`src/rtl/oled_spi_arbiter_if.sv`:
```
// Bundle of requester, shift-register and OLED pin signals around oled_spi_arbiter.
// Handshake: a requester holds valid/data/dc/last stable until req_ready pulses; the byte moves in that cycle.
interface oled_spi_arbiter_if;
    logic [1:0] req_valid;
    logic [7:0] req_data0;
    logic [7:0] req_data1;
    logic [1:0] req_dc;
    logic [1:0] req_last;
    logic [1:0] req_ready;
    logic       sr_start;
    logic [7:0] sr_data;
    logic       sr_ready;
    logic       oled_csn;
    logic       oled_dc;
    logic [1:0] grant;
    logic       busy;
    logic       err_timeout;
    logic [2:0] dbg_state;

    modport slave (
        input  req_valid, req_data0, req_data1, req_dc, req_last, sr_ready,
        output req_ready, sr_start, sr_data, oled_csn, oled_dc, grant, busy, err_timeout, dbg_state
    );

    modport master (
        output req_valid, req_data0, req_data1, req_dc, req_last, sr_ready,
        input  req_ready, sr_start, sr_data, oled_csn, oled_dc, grant, busy, err_timeout, dbg_state
    );
endinterface

```
`src/rtl/oled_spi_arbiter.sv`:
```
// Burst-granular arbiter sharing the OLED shift register between the init sequencer (0) and display writer (1).
// Owns oled_csn/oled_dc; CS_SETUP, CS_HOLD and ACK_TIMEOUT are expected to be at least 1.
module oled_spi_arbiter #(
    parameter int CS_SETUP    = 1,
    parameter int CS_HOLD     = 2,
    parameter int ACK_TIMEOUT = 8
) (
    input  logic               clk_in,
    input  logic               resetn,
    oled_spi_arbiter_if.slave  bus
);

    typedef enum logic [2:0] {
        IDLE      = 3'd0,
        SETUP     = 3'd1,
        ISSUE     = 3'd2,
        WAIT_ACK  = 3'd3,
        WAIT_DONE = 3'd4,
        NEXT      = 3'd5,
        HOLD      = 3'd6,
        GAP       = 3'd7
    } state_t;

    localparam logic [7:0] SETUP_END = 8'(CS_SETUP - 1);
    localparam logic [7:0] HOLD_END  = 8'(CS_HOLD - 1);
    localparam logic [7:0] ACK_END   = 8'(ACK_TIMEOUT - 1);

    state_t     state_q, state_d;
    logic [7:0] cnt_q, cnt_d;
    logic [7:0] data_q, data_d;
    logic       dc_q, dc_d;
    logic       last_q, last_d;
    logic [1:0] grant_q, grant_d;

    logic       start_c;
    logic [1:0] ready_c;
    logic       err_c;
    logic       pick1;
    logic [7:0] cnt_inc;

    // In NEXT the owner is fixed; in IDLE requester 0 wins any tie.
    assign pick1   = (state_q == NEXT) ? grant_q[1] : !bus.req_valid[0];
    assign cnt_inc = (cnt_q == 8'hFF) ? cnt_q : cnt_q + 8'd1;

    always_ff @(posedge clk_in or negedge resetn) begin
        if (!resetn) begin
            state_q <= IDLE;
            cnt_q   <= 8'd0;
            data_q  <= 8'd0;
            dc_q    <= 1'b0;
            last_q  <= 1'b0;
            grant_q <= 2'b00;
        end else begin
            state_q <= state_d;
            cnt_q   <= cnt_d;
            data_q  <= data_d;
            dc_q    <= dc_d;
            last_q  <= last_d;
            grant_q <= grant_d;
        end
    end

    always_comb begin
        state_d = state_q;
        cnt_d   = cnt_q;
        data_d  = data_q;
        dc_d    = dc_q;
        last_d  = last_q;
        grant_d = grant_q;
        start_c = 1'b0;
        ready_c = 2'b00;
        err_c   = 1'b0;
        case (state_q)
            IDLE: begin
                if (bus.req_valid != 2'b00) begin
                    grant_d = pick1 ? 2'b10 : 2'b01;
                    data_d  = pick1 ? bus.req_data1 : bus.req_data0;
                    dc_d    = bus.req_dc[pick1];
                    last_d  = bus.req_last[pick1];
                    cnt_d   = 8'd0;
                    state_d = SETUP;
                end
            end
            SETUP: begin
                if (cnt_q >= SETUP_END) begin
                    cnt_d   = 8'd0;
                    state_d = ISSUE;
                end else begin
                    cnt_d = cnt_inc;
                end
            end
            ISSUE: begin
                start_c = 1'b1;
                ready_c = grant_q;
                cnt_d   = 8'd0;
                state_d = WAIT_ACK;
            end
            WAIT_ACK: begin
                if (!bus.sr_ready) begin
                    cnt_d   = 8'd0;
                    state_d = WAIT_DONE;
                end else if (cnt_q >= ACK_END) begin
                    // Shift register never acknowledged: abandon the burst.
                    err_c   = 1'b1;
                    cnt_d   = 8'd0;
                    state_d = HOLD;
                end else begin
                    cnt_d = cnt_inc;
                end
            end
            WAIT_DONE: begin
                if (bus.sr_ready) begin
                    cnt_d   = 8'd0;
                    state_d = last_q ? HOLD : NEXT;
                end
            end
            NEXT: begin
                if ((bus.req_valid & grant_q) != 2'b00) begin
                    data_d  = pick1 ? bus.req_data1 : bus.req_data0;
                    dc_d    = bus.req_dc[pick1];
                    last_d  = bus.req_last[pick1];
                    cnt_d   = 8'd0;
                    state_d = SETUP;
                end
            end
            HOLD: begin
                if (cnt_q >= HOLD_END) begin
                    cnt_d   = 8'd0;
                    state_d = GAP;
                end else begin
                    cnt_d = cnt_inc;
                end
            end
            GAP: begin
                grant_d = 2'b00;
                state_d = IDLE;
            end
            default: state_d = IDLE;
        endcase
    end

    assign bus.sr_start    = start_c;
    assign bus.req_ready   = ready_c;
    assign bus.err_timeout = err_c;
    assign bus.sr_data     = data_q;
    assign bus.oled_dc     = dc_q;
    assign bus.oled_csn    = (state_q == IDLE) || (state_q == GAP);
    assign bus.grant       = (state_q == GAP) ? 2'b00 : grant_q;
    assign bus.busy        = (state_q != IDLE);
    assign bus.dbg_state   = state_q;

endmodule

```
`src/flat_wrapper.sv`:
```
// flat-port wrapper written by rule: the top's interface ports become plain ports
module oled_spi_arbiter_flat 
#(
    parameter int CS_SETUP    = 1,
    parameter int CS_HOLD     = 2,
    parameter int ACK_TIMEOUT = 8
)
  (clk_in, resetn, bus_req_valid, bus_req_data0, bus_req_data1, bus_req_dc, bus_req_last, bus_sr_ready, bus_req_ready, bus_sr_start, bus_sr_data, bus_oled_csn, bus_oled_dc, bus_grant, bus_busy, bus_err_timeout, bus_dbg_state);
  oled_spi_arbiter_if bus_i ();
  input  logic clk_in;
  input  logic resetn;
  input wire logic [$bits(bus_i.req_valid)-1:0] bus_req_valid;
  input wire logic [$bits(bus_i.req_data0)-1:0] bus_req_data0;
  input wire logic [$bits(bus_i.req_data1)-1:0] bus_req_data1;
  input wire logic [$bits(bus_i.req_dc)-1:0] bus_req_dc;
  input wire logic [$bits(bus_i.req_last)-1:0] bus_req_last;
  input wire logic [$bits(bus_i.sr_ready)-1:0] bus_sr_ready;
  output wire logic [$bits(bus_i.req_ready)-1:0] bus_req_ready;
  output wire logic [$bits(bus_i.sr_start)-1:0] bus_sr_start;
  output wire logic [$bits(bus_i.sr_data)-1:0] bus_sr_data;
  output wire logic [$bits(bus_i.oled_csn)-1:0] bus_oled_csn;
  output wire logic [$bits(bus_i.oled_dc)-1:0] bus_oled_dc;
  output wire logic [$bits(bus_i.grant)-1:0] bus_grant;
  output wire logic [$bits(bus_i.busy)-1:0] bus_busy;
  output wire logic [$bits(bus_i.err_timeout)-1:0] bus_err_timeout;
  output wire logic [$bits(bus_i.dbg_state)-1:0] bus_dbg_state;
  assign bus_i.req_valid = bus_req_valid;
  assign bus_i.req_data0 = bus_req_data0;
  assign bus_i.req_data1 = bus_req_data1;
  assign bus_i.req_dc = bus_req_dc;
  assign bus_i.req_last = bus_req_last;
  assign bus_i.sr_ready = bus_sr_ready;
  assign bus_req_ready = bus_i.req_ready;
  assign bus_sr_start = bus_i.sr_start;
  assign bus_sr_data = bus_i.sr_data;
  assign bus_oled_csn = bus_i.oled_csn;
  assign bus_oled_dc = bus_i.oled_dc;
  assign bus_grant = bus_i.grant;
  assign bus_busy = bus_i.busy;
  assign bus_err_timeout = bus_i.err_timeout;
  assign bus_dbg_state = bus_i.dbg_state;
  oled_spi_arbiter #(.CS_SETUP(CS_SETUP), .CS_HOLD(CS_HOLD), .ACK_TIMEOUT(ACK_TIMEOUT)) u_core (.clk_in(clk_in), .resetn(resetn), .bus(bus_i));
endmodule
```
`config.mk`:
```
export PLATFORM = ihp-sg13g2
export DESIGN_NAME = oled_spi_arbiter_flat
export DESIGN_NICKNAME = d
export VERILOG_FILES = /design/src/rtl/oled_spi_arbiter_if.sv /design/src/rtl/oled_spi_arbiter.sv /design/src/flat_wrapper.sv
export SDC_FILE = /design/constraint.sdc
export NUM_CORES = 1
export LEC_CHECK = 0
export ABC_AREA = 1
export BUFFER_PORTS_ARGS = -buffer_cell sg13g2_buf_2
export CAP_MARGIN = 10
export CORE_MARGIN = 20
export CORE_UTILIZATION = 55
export DETAILED_ROUTE_END_ITERATION = 8
export PLACE_DENSITY = 0.88
export SLEW_MARGIN = 5
export SYNTH_ARGS = -nofsm -noshare
export SYNTH_HDL_FRONTEND = slang
export SYNTH_SLANG_ARGS = --single-unit
```
`constraint.sdc`:
```
create_clock -name clk_in -period 2.75 [get_ports clk_in]
set_clock_uncertainty 0.1 [all_clocks]
set_input_delay 0.55 -clock clk_in [delete_from_list [all_inputs] [get_ports clk_in]]
set_output_delay 0.55 -clock clk_in [all_outputs]
set_load 0.05 [all_outputs]
```
==> out/results.ini, run 1 <==
[clock_tree]
root_buffer = buf_2
cts.sinks = 18
cts_buffers = 5
postCtsSetupRepairBufs = 0
clockBufferDepth = 2
clk_latency_ps = 180
clk_pin_slew_worst_paths_ps = 60
cts_tree = done
htreeDepth = 2
cts_resized = 0
cts_hold_buf = 0

[hold_path]
whs_endpoint = u_core.bus.sr_data[5]$_DFFE_PN0P_
whs_path_depth = 2
hold_path_class = reg2reg
min_from = u_core.bus.sr_data[5]$_DFFE_PN0P_

[die]
nWellTaps = 0
fp.coreArea_sq_um = 3890
rows = 16
die_y_microns = 105
initial_core_util_pct = 59.5
io_pins = 45
die_area_sq_um = 11000
chipWidth_microns = 105

[synth]
synthCells = 174
yosys.area.top_type = dfrbpq_1
synth_nets = 199
yosys_warnings = 1
muxShareOfSynthArea_pct = 0.862
yosys.area_share.xor_xnor_pct = 0
ys_types = 22
netlist_top_cells_area = dfrbpq_1 38%, nand2_1 16%, nand2_2 15%
syn_area_per_cell_sq_um = 13.3
synth_top_area_share_pct = 38.1
synth_comb_area_leader = simple AND/OR/NAND/NOR gates
synth-simple-area-share_pct = 49.3
ys_seq_elements = 18
seq_area_frac_synth_pct = 38.1
synth.cell_area_sq_um = 2320
synth-compound-area-share_pct = 2.35

[worst_setup_path]
crit_type = reg2out
worstPathCellList = buf_1 > nand2_1 > nor3_2 > inv_1 > nor2_1 > buf_2
max_stage_delay_ps = 250
critical_path_required_ps = 2100
path_delay_family = buffers and inverters
crit_fanout = 6
critPathArrivalTime_ps = 1190
reg2reg_depth = 9
reg2reg_from = u_core.bus.dbg_state[2]$_DFFE_PN0P_
crit_buf_inv = 3
cp_slowest_cell = dfrbpq_1
crit-reg2reg-capture = u_core.bus.sr_data[1]$_DFFE_PN0P_
startpoint_type = flip-flop
crit_path_end_kind = output pin
r2r_setup_slack_ps = 1170

[placed_design]
io_buffers = 44
routabilityCongestion = 0.564
post-place-cells = 220
place_area_sq_um = 2640
hpwlAfterDp_microns = 4120
pre_cts_ws_ps = 1020

[layout]
final_area_sq_um = 2690
stdcell_count = 227
area_growth_pct = 16.4
final_common_cell = nand2_1
drive_above_1_share_pct = 38.3
final_cell_mix = 50 x nand2_1, 49 x buf_2, 31 x nand2_2
insertedDiodeCount = 0
nets = 252

[grt]
grt_util_all_layers_pct = 6.68
antenna_found_initial = 0
grt_pass1_wl_microns = 7920
grt_pass1_vias = 1213
grt_max_degree = 9
grt-ovfl-total = 0

[route]
drcViolationCount = 0
via_per_inst = 5.41
via_count = 1228
routedWlPerCell_microns = 22.0
postRouteAntennaNets = 0
routed_wl_microns = 5000
drtIter0Drc = 116
firstDrtPassIters = 4

[timing]
fmax_mhz = 544
drv_slew = 0
whs_ps = 198
final-setup-viol-count = 0
tns_ps = 0
rsz0062_at_grt = no
timing.final.crit_share_pct = 66.9
fin_crit_ps = 1840
drv_fanout = 0
relSlewSlack_pct = 87.9
fin_ws_ps = 910
final_hold_viol_count = 0
worst_pin_slew_ps = 302

[power]
ir_worst_vdd_uv = 7410
power_density_nw_per_um2 = 546
power_leakage_nw = 87.9

[status]
status = finished clean

[run]
drv_cap = 0

worst min-delay path: stages, from the launching register on:
cell and delay [ps]:
dfrbpq_1 190, nand2_2 40, nand2_2 40
where the power goes:
| part | internal [mW] | switching (mW) |
|---|---|---|
| registers | 0.516 | 0.0561 |
| logic | 0.259 | 0.543 |
| clock network | 0.0384 | 0.0586 |
| total | 0.813 | 0.658 |
registers in the layout (all words and copies together) (netlist names):
register	count
u_core.last_q	1
u_core.bus.sr_data	8
u_core.cnt_q	3
u_core.grant_q	2
u_core.bus.oled_dc	1
u_core.bus.dbg_state	3
cells by family (layout without fill, tap and decap cells):
logic type      count (synthesis)  count (layout)
buf+inv                        21              74
compound gates                  6               6
flops                          18              18
simple gates                  128             128
mux                             1               1
layout make-up:
cell class | count | area (sq um)
multi-input cells | 135 | 1220
repair buffers | 53 | 464
clock buffers | 5 | 45.4
flip-flops and latches | 18 | 882
inverters | 14 | 76.2
clock inverters | 2 | 10.9
fillers | 215 | 1200
how the worst max path moves through the flow:
stage,from,to,slack [ps],cells past startpoint
finish,u_core.bus.dbg_state[0]$_DFFE_PN0P_,bus_err_timeout,910,6
global placement,bus_sr_ready,bus_err_timeout,1050,6
CTS,u_core.bus.dbg_state[0]$_DFFE_PN0P_,bus_err_timeout,920,6
global route,u_core.bus.dbg_state[0]$_DFFE_PN0P_,bus_err_timeout,780,6
floorplan,u_core.bus.dbg_state[1]$_DFFE_PN0P_,bus_req_ready[0],730,3
detailed placement,bus_sr_ready,bus_err_timeout,1020,6
metal layers:
metal | wire, microns | track usage (%) | up-vias
Metal5 | 0 | 0 | -
Metal4 | 103 | 0 | 0
Metal1 | - | - | 659
Metal3 | 1870 | 8.47 | 31
Metal2 | 3030 | 19.8 | 538
synthesized netlist by cell type:
library cell,n
nor2b_2,2
nor3_1,1
nand2b_1,2
buf_2,2
buf_8,3
dfrbpq_1,18
a21oi_1,4
o21ai_1,2
nand2_1,50
buf_1,1
nor2b_1,1
nand3_1,21
nor2_1,11
nor2_2,2
nor3_2,2
nand3b_1,2
nand4_1,1
nand2_2,31
mux2_2,1
and2_1,2
inv_1,14
buf_16,1
through the flow:
step / total power [mW] / util [%]
final: 1.47 / 69.3
after global routing: 1.56 / 69.3
after CTS: 1.48 / 69.3
after detailed placement: 1.38 / 67.8
after global placement: 1.35 / 67.8
after floorplan: 1.26 / -
(Power assumes the default switching activity.)
==> inputs of run 2 (changes only) <==
--- a/config.mk
+++ b/config.mk
@@ -9,9 +9,9 @@
 export BUFFER_PORTS_ARGS = -buffer_cell sg13g2_buf_2
 export CAP_MARGIN = 10
 export CORE_MARGIN = 20
-export CORE_UTILIZATION = 55
+export CORE_UTILIZATION = 51
 export DETAILED_ROUTE_END_ITERATION = 8
-export PLACE_DENSITY = 0.88
+export PLACE_DENSITY = 0.82
 export SLEW_MARGIN = 5
 export SYNTH_ARGS = -nofsm -noshare
 export SYNTH_HDL_FRONTEND = slang
==> constraint.sdc (replaced) <==
create_clock -name clk_in -period 1.9 [get_ports clk_in]
set_clock_uncertainty 0.1 [all_clocks]
set_input_delay 0.38 -clock clk_in [delete_from_list [all_inputs] [get_ports clk_in]]
set_output_delay 0.38 -clock clk_in [all_outputs]
set_load 0.05 [all_outputs]
==> run 2 against run 1 <==
Sequential power is 44% higher. Sequential share of layout area is 0.088 points lower. Cell count is 0.44% higher. Via count is 3.6% lower. Critical path type unchanged. Largest cell class unchanged.
==> out/results.ini, run 2 (synthesized netlist as in run 1, its figures left out) <==
[status]
status = finished clean

[worst_setup_path]
crit_type = reg2out
path_delay_family = buffers and inverters
critical_path_required_ps = 1420  ; -680 ps
crit_buf_inv = 3  ; unchanged
startpoint_type = flip-flop
cp_slowest_cell = dfrbpq_1
crit_fanout = 8  ; +2
crit_path_end_kind = output pin
worstPathCellList = buf_1 > nand2_1 > nor3_2 > inv_1 > nor2_1 > buf_2
max_stage_delay_ps = 210  ; -40 ps
critPathArrivalTime_ps = 1160  ; -30 ps

[power]
power_leakage_nw = 109  ; +24%
ir_worst_vdd_uv = 5990  ; -19%
power_density_nw_per_um2 = 780  ; +43%

[die]
initial_core_util_pct = 53.6  ; -5.9 points
io_pins = 45  ; unchanged
fp.coreArea_sq_um = 4320  ; +11%
nWellTaps = 0  ; unchanged
die_y_microns = 107  ; +2.4%
rows = 17  ; +1
chipWidth_microns = 107  ; +2.4%
die_area_sq_um = 11500  ; +4.8%

[clock_tree]
cts_buffers = 5  ; unchanged
clk_latency_ps = 200  ; +20 ps
root_buffer = buf_2
postCtsSetupRepairBufs = 0  ; unchanged
cts.sinks = 18  ; unchanged
htreeDepth = 2  ; unchanged
cts_tree = done
clk_pin_slew_worst_paths_ps = 60  ; about the same
clockBufferDepth = 2  ; unchanged
cts_resized = 0  ; unchanged
cts_hold_buf = 0  ; unchanged

[grt]
grt_pass1_vias = 1163  ; -4.1%
grt_util_all_layers_pct = 5.80  ; -0.87 points
grt_pass1_wl_microns = 7160  ; -9.5%
grt_max_degree = 9  ; unchanged
grt-ovfl-total = 0  ; unchanged
antenna_found_initial = 0  ; unchanged

[layout]
drive_above_1_share_pct = 38.2  ; -0.17 points
insertedDiodeCount = 0  ; unchanged
stdcell_count = 228  ; +0.44%
largest_register_ffs = 8  ; unchanged
final_common_cell = nand2_1
area_growth_pct = 16.7
final_cell_mix = 50 x nand2_1, 49 x buf_2, 31 x nand2_2
nets = 253  ; +0.40%

[route]
highest_layer = Metal4
firstDrtPassIters = 4  ; unchanged
routed_wl_microns = 4610  ; -7.9%
metal2_length_microns = 2440  ; -19%
via_per_inst = 5.19  ; -4.0%
route.metal4.wl_microns = 37  ; -64%
drcViolationCount = 0  ; unchanged
postRouteAntennaNets = 0  ; unchanged
drtIter0Drc = 46  ; -60%
routedWlPerCell_microns = 20.2  ; -8.3%
wl_metal3_microns = 2130  ; +14%
via_count = 1184  ; -3.6%

[placed_design]
routabilityCongestion = 0.581  ; +2.9%
io_buffers = 44  ; unchanged
hpwlAfterDp_microns = 3830  ; -7.2%
post-place-cells = 221  ; +0.45%

[timing]
fmax_mhz = 609
final_hold_viol_count = 0  ; unchanged
relSlewSlack_pct = 87.9  ; -0.088 points
tns_ps = 0  ; unchanged
timing.final.crit_share_pct = 86.4
worst_pin_slew_ps = 305  ; +2.21 ps
drv_fanout = 0  ; unchanged
whs_ps = 199  ; +0.734 ps
fin_crit_ps = 1640
rsz0062_at_grt = no
final-setup-viol-count = 0  ; unchanged
drv_slew = 0  ; unchanged

[hold_path]
hold_path_class = reg2reg

[run]
drv_cap = 0  ; unchanged

run 2: worst paths after layout:
check | start | to | slack, ps | cells past startpoint
max in group asynchronous | resetn | u_core.grant_q[0]$_DFFE_PN0P_ | 1120 | 2
hold / removal | u_core.last_q$_DFFE_PN0P_ | u_core.last_q$_DFFE_PN0P_ | 200 | 2
hold reg to reg | u_core.last_q$_DFFE_PN0P_ | u_core.last_q$_DFFE_PN0P_ | 200 | 2
setup reg to reg | u_core.bus.dbg_state[0]$_DFFE_PN0P_ | u_core.bus.sr_data[5]$_DFFE_PN0P_ | 410 | 9
setup / recovery | u_core.bus.dbg_state[0]$_DFFE_PN0P_ | bus_err_timeout | 260 | 6
min in group asynchronous | resetn | u_core.bus.sr_data[2]$_DFFE_PN0P_ | 270 | 1
run 2: area by class of cell:
type                    count  area [sq um]
flip-flops and latches     18           882
clock buffers               5          45.4
clock inverters             2          10.9
inverters                  14          76.2
fillers                   267          1620
repair buffers             54           472
multi-input cells         135          1220
run 2: worst reg2reg max path, stage delays in order (launching register included):
cell and delay [ps]:
dfrbpq_1 210, buf_1 170, nor2_2 100, nand2_2 70, nor2b_2 60, nor2_2 80
nand3_1 280, buf_1 210, nand2_2 50, nand2_2 50
run 2: report_power, final:
group	switching [mW]	internal (mW)	total [mW]
registers	0.0785	0.747	0.826
logic	0.766	0.375	1.14
clock network	0.0853	0.0554	0.141
run 2: per-layer routing:
metal	vias up	GRT usage, %
Metal2	511	14.5
Metal1	665	-
Metal5	-	0
Metal4	0	0
Metal3	8	9.33
run 2: stage by stage:
stage	setup slack [ps]	cell area, sq um	utilization (%)	total power, mW
2_1_floorplan	46.6	2320	-	1.82
3_3_place_gp	431	2650	61.3	1.96
3_5_place_dp	418	2650	61.3	1.98
4_1_cts	258	2700	62.6	2.12
5_1_grt	140	2700	62.6	2.24
6_report	259	2700	62.6	2.11
==> inputs of run 3 (changes only) <==
--- a/config.mk
+++ b/config.mk
@@ -6,12 +6,12 @@
 export NUM_CORES = 1
 export LEC_CHECK = 0
 export ABC_AREA = 1
-export BUFFER_PORTS_ARGS = -buffer_cell sg13g2_buf_2
 export CAP_MARGIN = 10
 export CORE_MARGIN = 20
-export CORE_UTILIZATION = 51
+export CORE_UTILIZATION = 25
 export DETAILED_ROUTE_END_ITERATION = 8
-export PLACE_DENSITY = 0.82
+export DONT_BUFFER_PORTS = 1
+export PLACE_DENSITY = 0.41
 export SLEW_MARGIN = 5
 export SYNTH_ARGS = -nofsm -noshare
 export SYNTH_HDL_FRONTEND = slang
==> run 3 against run 2 <==
Design area decreased by 10%. Via count down 10%. Sequential cell count did not move. Critical path type unchanged. Count of clock-buffer cells in the layout unchanged. Register-to-register slack gained 70 ps. Clock power up 38%.
==> out/results.ini, run 3 (synthesized netlist as in run 1, its figures left out) <==
[status]
status = finished clean

[worst_setup_path]
path_delay_family = simple AND/OR/NAND/NOR gates
max_stage_delay_ps = 240  ; +30 ps
r2r_setup_slack_ps = 480  ; +70 ps
crit_path_frequent_cell = nand2_1
crit_buf_inv = 2  ; -1
reg2reg_depth = 9  ; unchanged
startpoint_type = flip-flop
crit-reg2reg-capture = u_core.bus.sr_data[3]$_DFFE_PN0P_
crit_fanout = 6  ; -2
crit_path_end_kind = output pin
critPathArrivalTime_ps = 1110  ; -50 ps
cp_slowest_cell = dfrbpq_1
reg2reg_from = u_core.bus.dbg_state[0]$_DFFE_PN0P_
critical_path_required_ps = 1420  ; about the same
worstPathCellList = buf_1 > nand2_1 > nor2_1 > inv_1 > nand2_1
crit_type = reg2out

[die]
die_y_microns = 136  ; +27%
chipWidth_microns = 136  ; +27%
initial_core_util_pct = 26.6  ; -27 points
rows = 24  ; +7
fp.coreArea_sq_um = 8710  ; +100%
die_area_sq_um = 18600  ; +61%
io_pins = 45  ; unchanged
nWellTaps = 0  ; unchanged

[layout]
area_growth_pct = 5.02
drive_above_1_share_pct = 24.4  ; -14 points
final_cell_mix = 50 x nand2_1, 31 x nand2_2, 21 x nand3_1
largest_register_ffs = 8  ; unchanged
stdcell_count = 193  ; -15%
nets = 218  ; -14%
final_common_cell = nand2_1
insertedDiodeCount = 0  ; unchanged

[placed_design]
routabilityCongestion = 0.511  ; -12%
pre_cts_ws_ps = 447  ; +28.8 ps
post-place-cells = 186  ; -16%
hpwlAfterDp_microns = 4210  ; +10%
io_buffers = 0  ; -100%

[timing]
worst_pin_slew_ps = 353  ; +48.7 ps
timing.final.crit_share_pct = 83.8  ; -2.6 points
drv_fanout = 0  ; unchanged
fin_crit_ps = 1590  ; -49.0 ps
rsz0062_at_grt = no
final_hold_viol_count = 0  ; unchanged
drv_slew = 0  ; unchanged
fmax_mhz = 628  ; +3.1%
whs_ps = 185  ; -14.4 ps
tns_ps = 0  ; unchanged
final-setup-viol-count = 0  ; unchanged
relSlewSlack_pct = 85.9  ; -1.9 points
fin_ws_ps = 308  ; +49.0 ps

[clock_tree]
htreeDepth = 2  ; unchanged
cts_buffers = 5  ; unchanged
cts_tree = done
root_buffer = buf_4
cts_hold_buf = 0  ; unchanged
clockBufferDepth = 2  ; unchanged
clk_latency_ps = 190  ; about the same
clk_pin_slew_worst_paths_ps = 40  ; -20 ps
cts_resized = 0  ; unchanged
cts.sinks = 18  ; unchanged
postCtsSetupRepairBufs = 0  ; unchanged

[route]
wl_metal3_microns = 2330  ; +9.4%
routed_wl_microns = 5030  ; +9.1%
via_per_inst = 5.51  ; +6.2%
drtIter0Drc = 47  ; +2.2%
postRouteAntennaNets = 0  ; unchanged
drcViolationCount = 0  ; unchanged
route.metal4.wl_microns = 7  ; -81%
via_count = 1064  ; -10%
metal2_length_microns = 2690  ; +10%
firstDrtPassIters = 4  ; unchanged
routedWlPerCell_microns = 26.0  ; +29%

[grt]
grt_pass1_wl_microns = 7520  ; +4.9%
grt_pass1_vias = 1162  ; -0.086%
grt_util_all_layers_pct = 3.86  ; -1.9 points
grt-ovfl-total = 0  ; unchanged
antenna_found_initial = 0  ; unchanged
grt_max_degree = 19  ; +10

[power]
power_leakage_nw = 399  ; +270%
power_density_nw_per_um2 = 861  ; +10%
ir_worst_vdd_uv = 5240  ; -12%
totalPowerFinal_mw = 2.09  ; -0.68%

[hold_path]
hold_path_class = in2async

[run]
drv_cap = 0  ; unchanged

run 3: cell count changes in the layout (fill, tap and decap cells not counted):
cell,change
buf_2,-47
buf_1,+5
buf_4,+5
buf_8,+2
run 3: power breakdown:
part / switching (mW) / internal, mW
clock: 0.0947 / 0.0999
combinational: 0.598 / 0.314
sequential: 0.236 / 0.751
run 3: worst max-delay path by stage:
stage                                         from                           endpoint  slack (ps)  cells past startpoint
2_1_floorplan  u_core.bus.dbg_state[1]$_DFFE_PN0P_                   bus_req_ready[0]          50                      3
3_3_place_gp   u_core.bus.dbg_state[0]$_DFFE_PN0P_  u_core.bus.sr_data[2]$_DFFE_PN0P_         440                      9
3_5_place_dp   u_core.bus.dbg_state[0]$_DFFE_PN0P_  u_core.bus.sr_data[2]$_DFFE_PN0P_         450                      9
4_1_cts        u_core.bus.dbg_state[2]$_DFFE_PN0P_                       bus_oled_csn         280                      5
5_1_grt        u_core.bus.dbg_state[2]$_DFFE_PN0P_                       bus_oled_csn         150                      5
6_report       u_core.bus.dbg_state[2]$_DFFE_PN0P_                       bus_oled_csn         310                      5
run 3: through the flow:
step | cell area (sq um) | util, %
6_report | 2430 | 27.9
5_1_grt | 2430 | 27.9
4_1_cts | 2430 | 27.9
3_5_place_dp | 2350 | 27.0
3_3_place_gp | 2350 | 27.0
2_1_floorplan | 2320 | -
run 3: worst reg2reg max path, delay by kind of cell, from the launching register on:
| kind | cells | stage delay (ps) |
|---|---|---|
| DFF | 1 | 260 |
| buffers and inverters | 2 | 310 |
| and+or+nand+nor | 7 | 640 |
run 3: layout make-up:
cell class,count,area (sq um)
clock buffers,5,72.6
clock inverters,2,10.9
multi-input cells,135,1220
repair buffers,19,174
fillers,618,6280
inverters,14,76.2
flip-flops and latches,18,882
run 3: layer usage:
layer,track usage [%],share of wire [%]
Metal4,0,0.14
Metal3,6.46,46
Metal5,0,0
Metal2,9.30,54
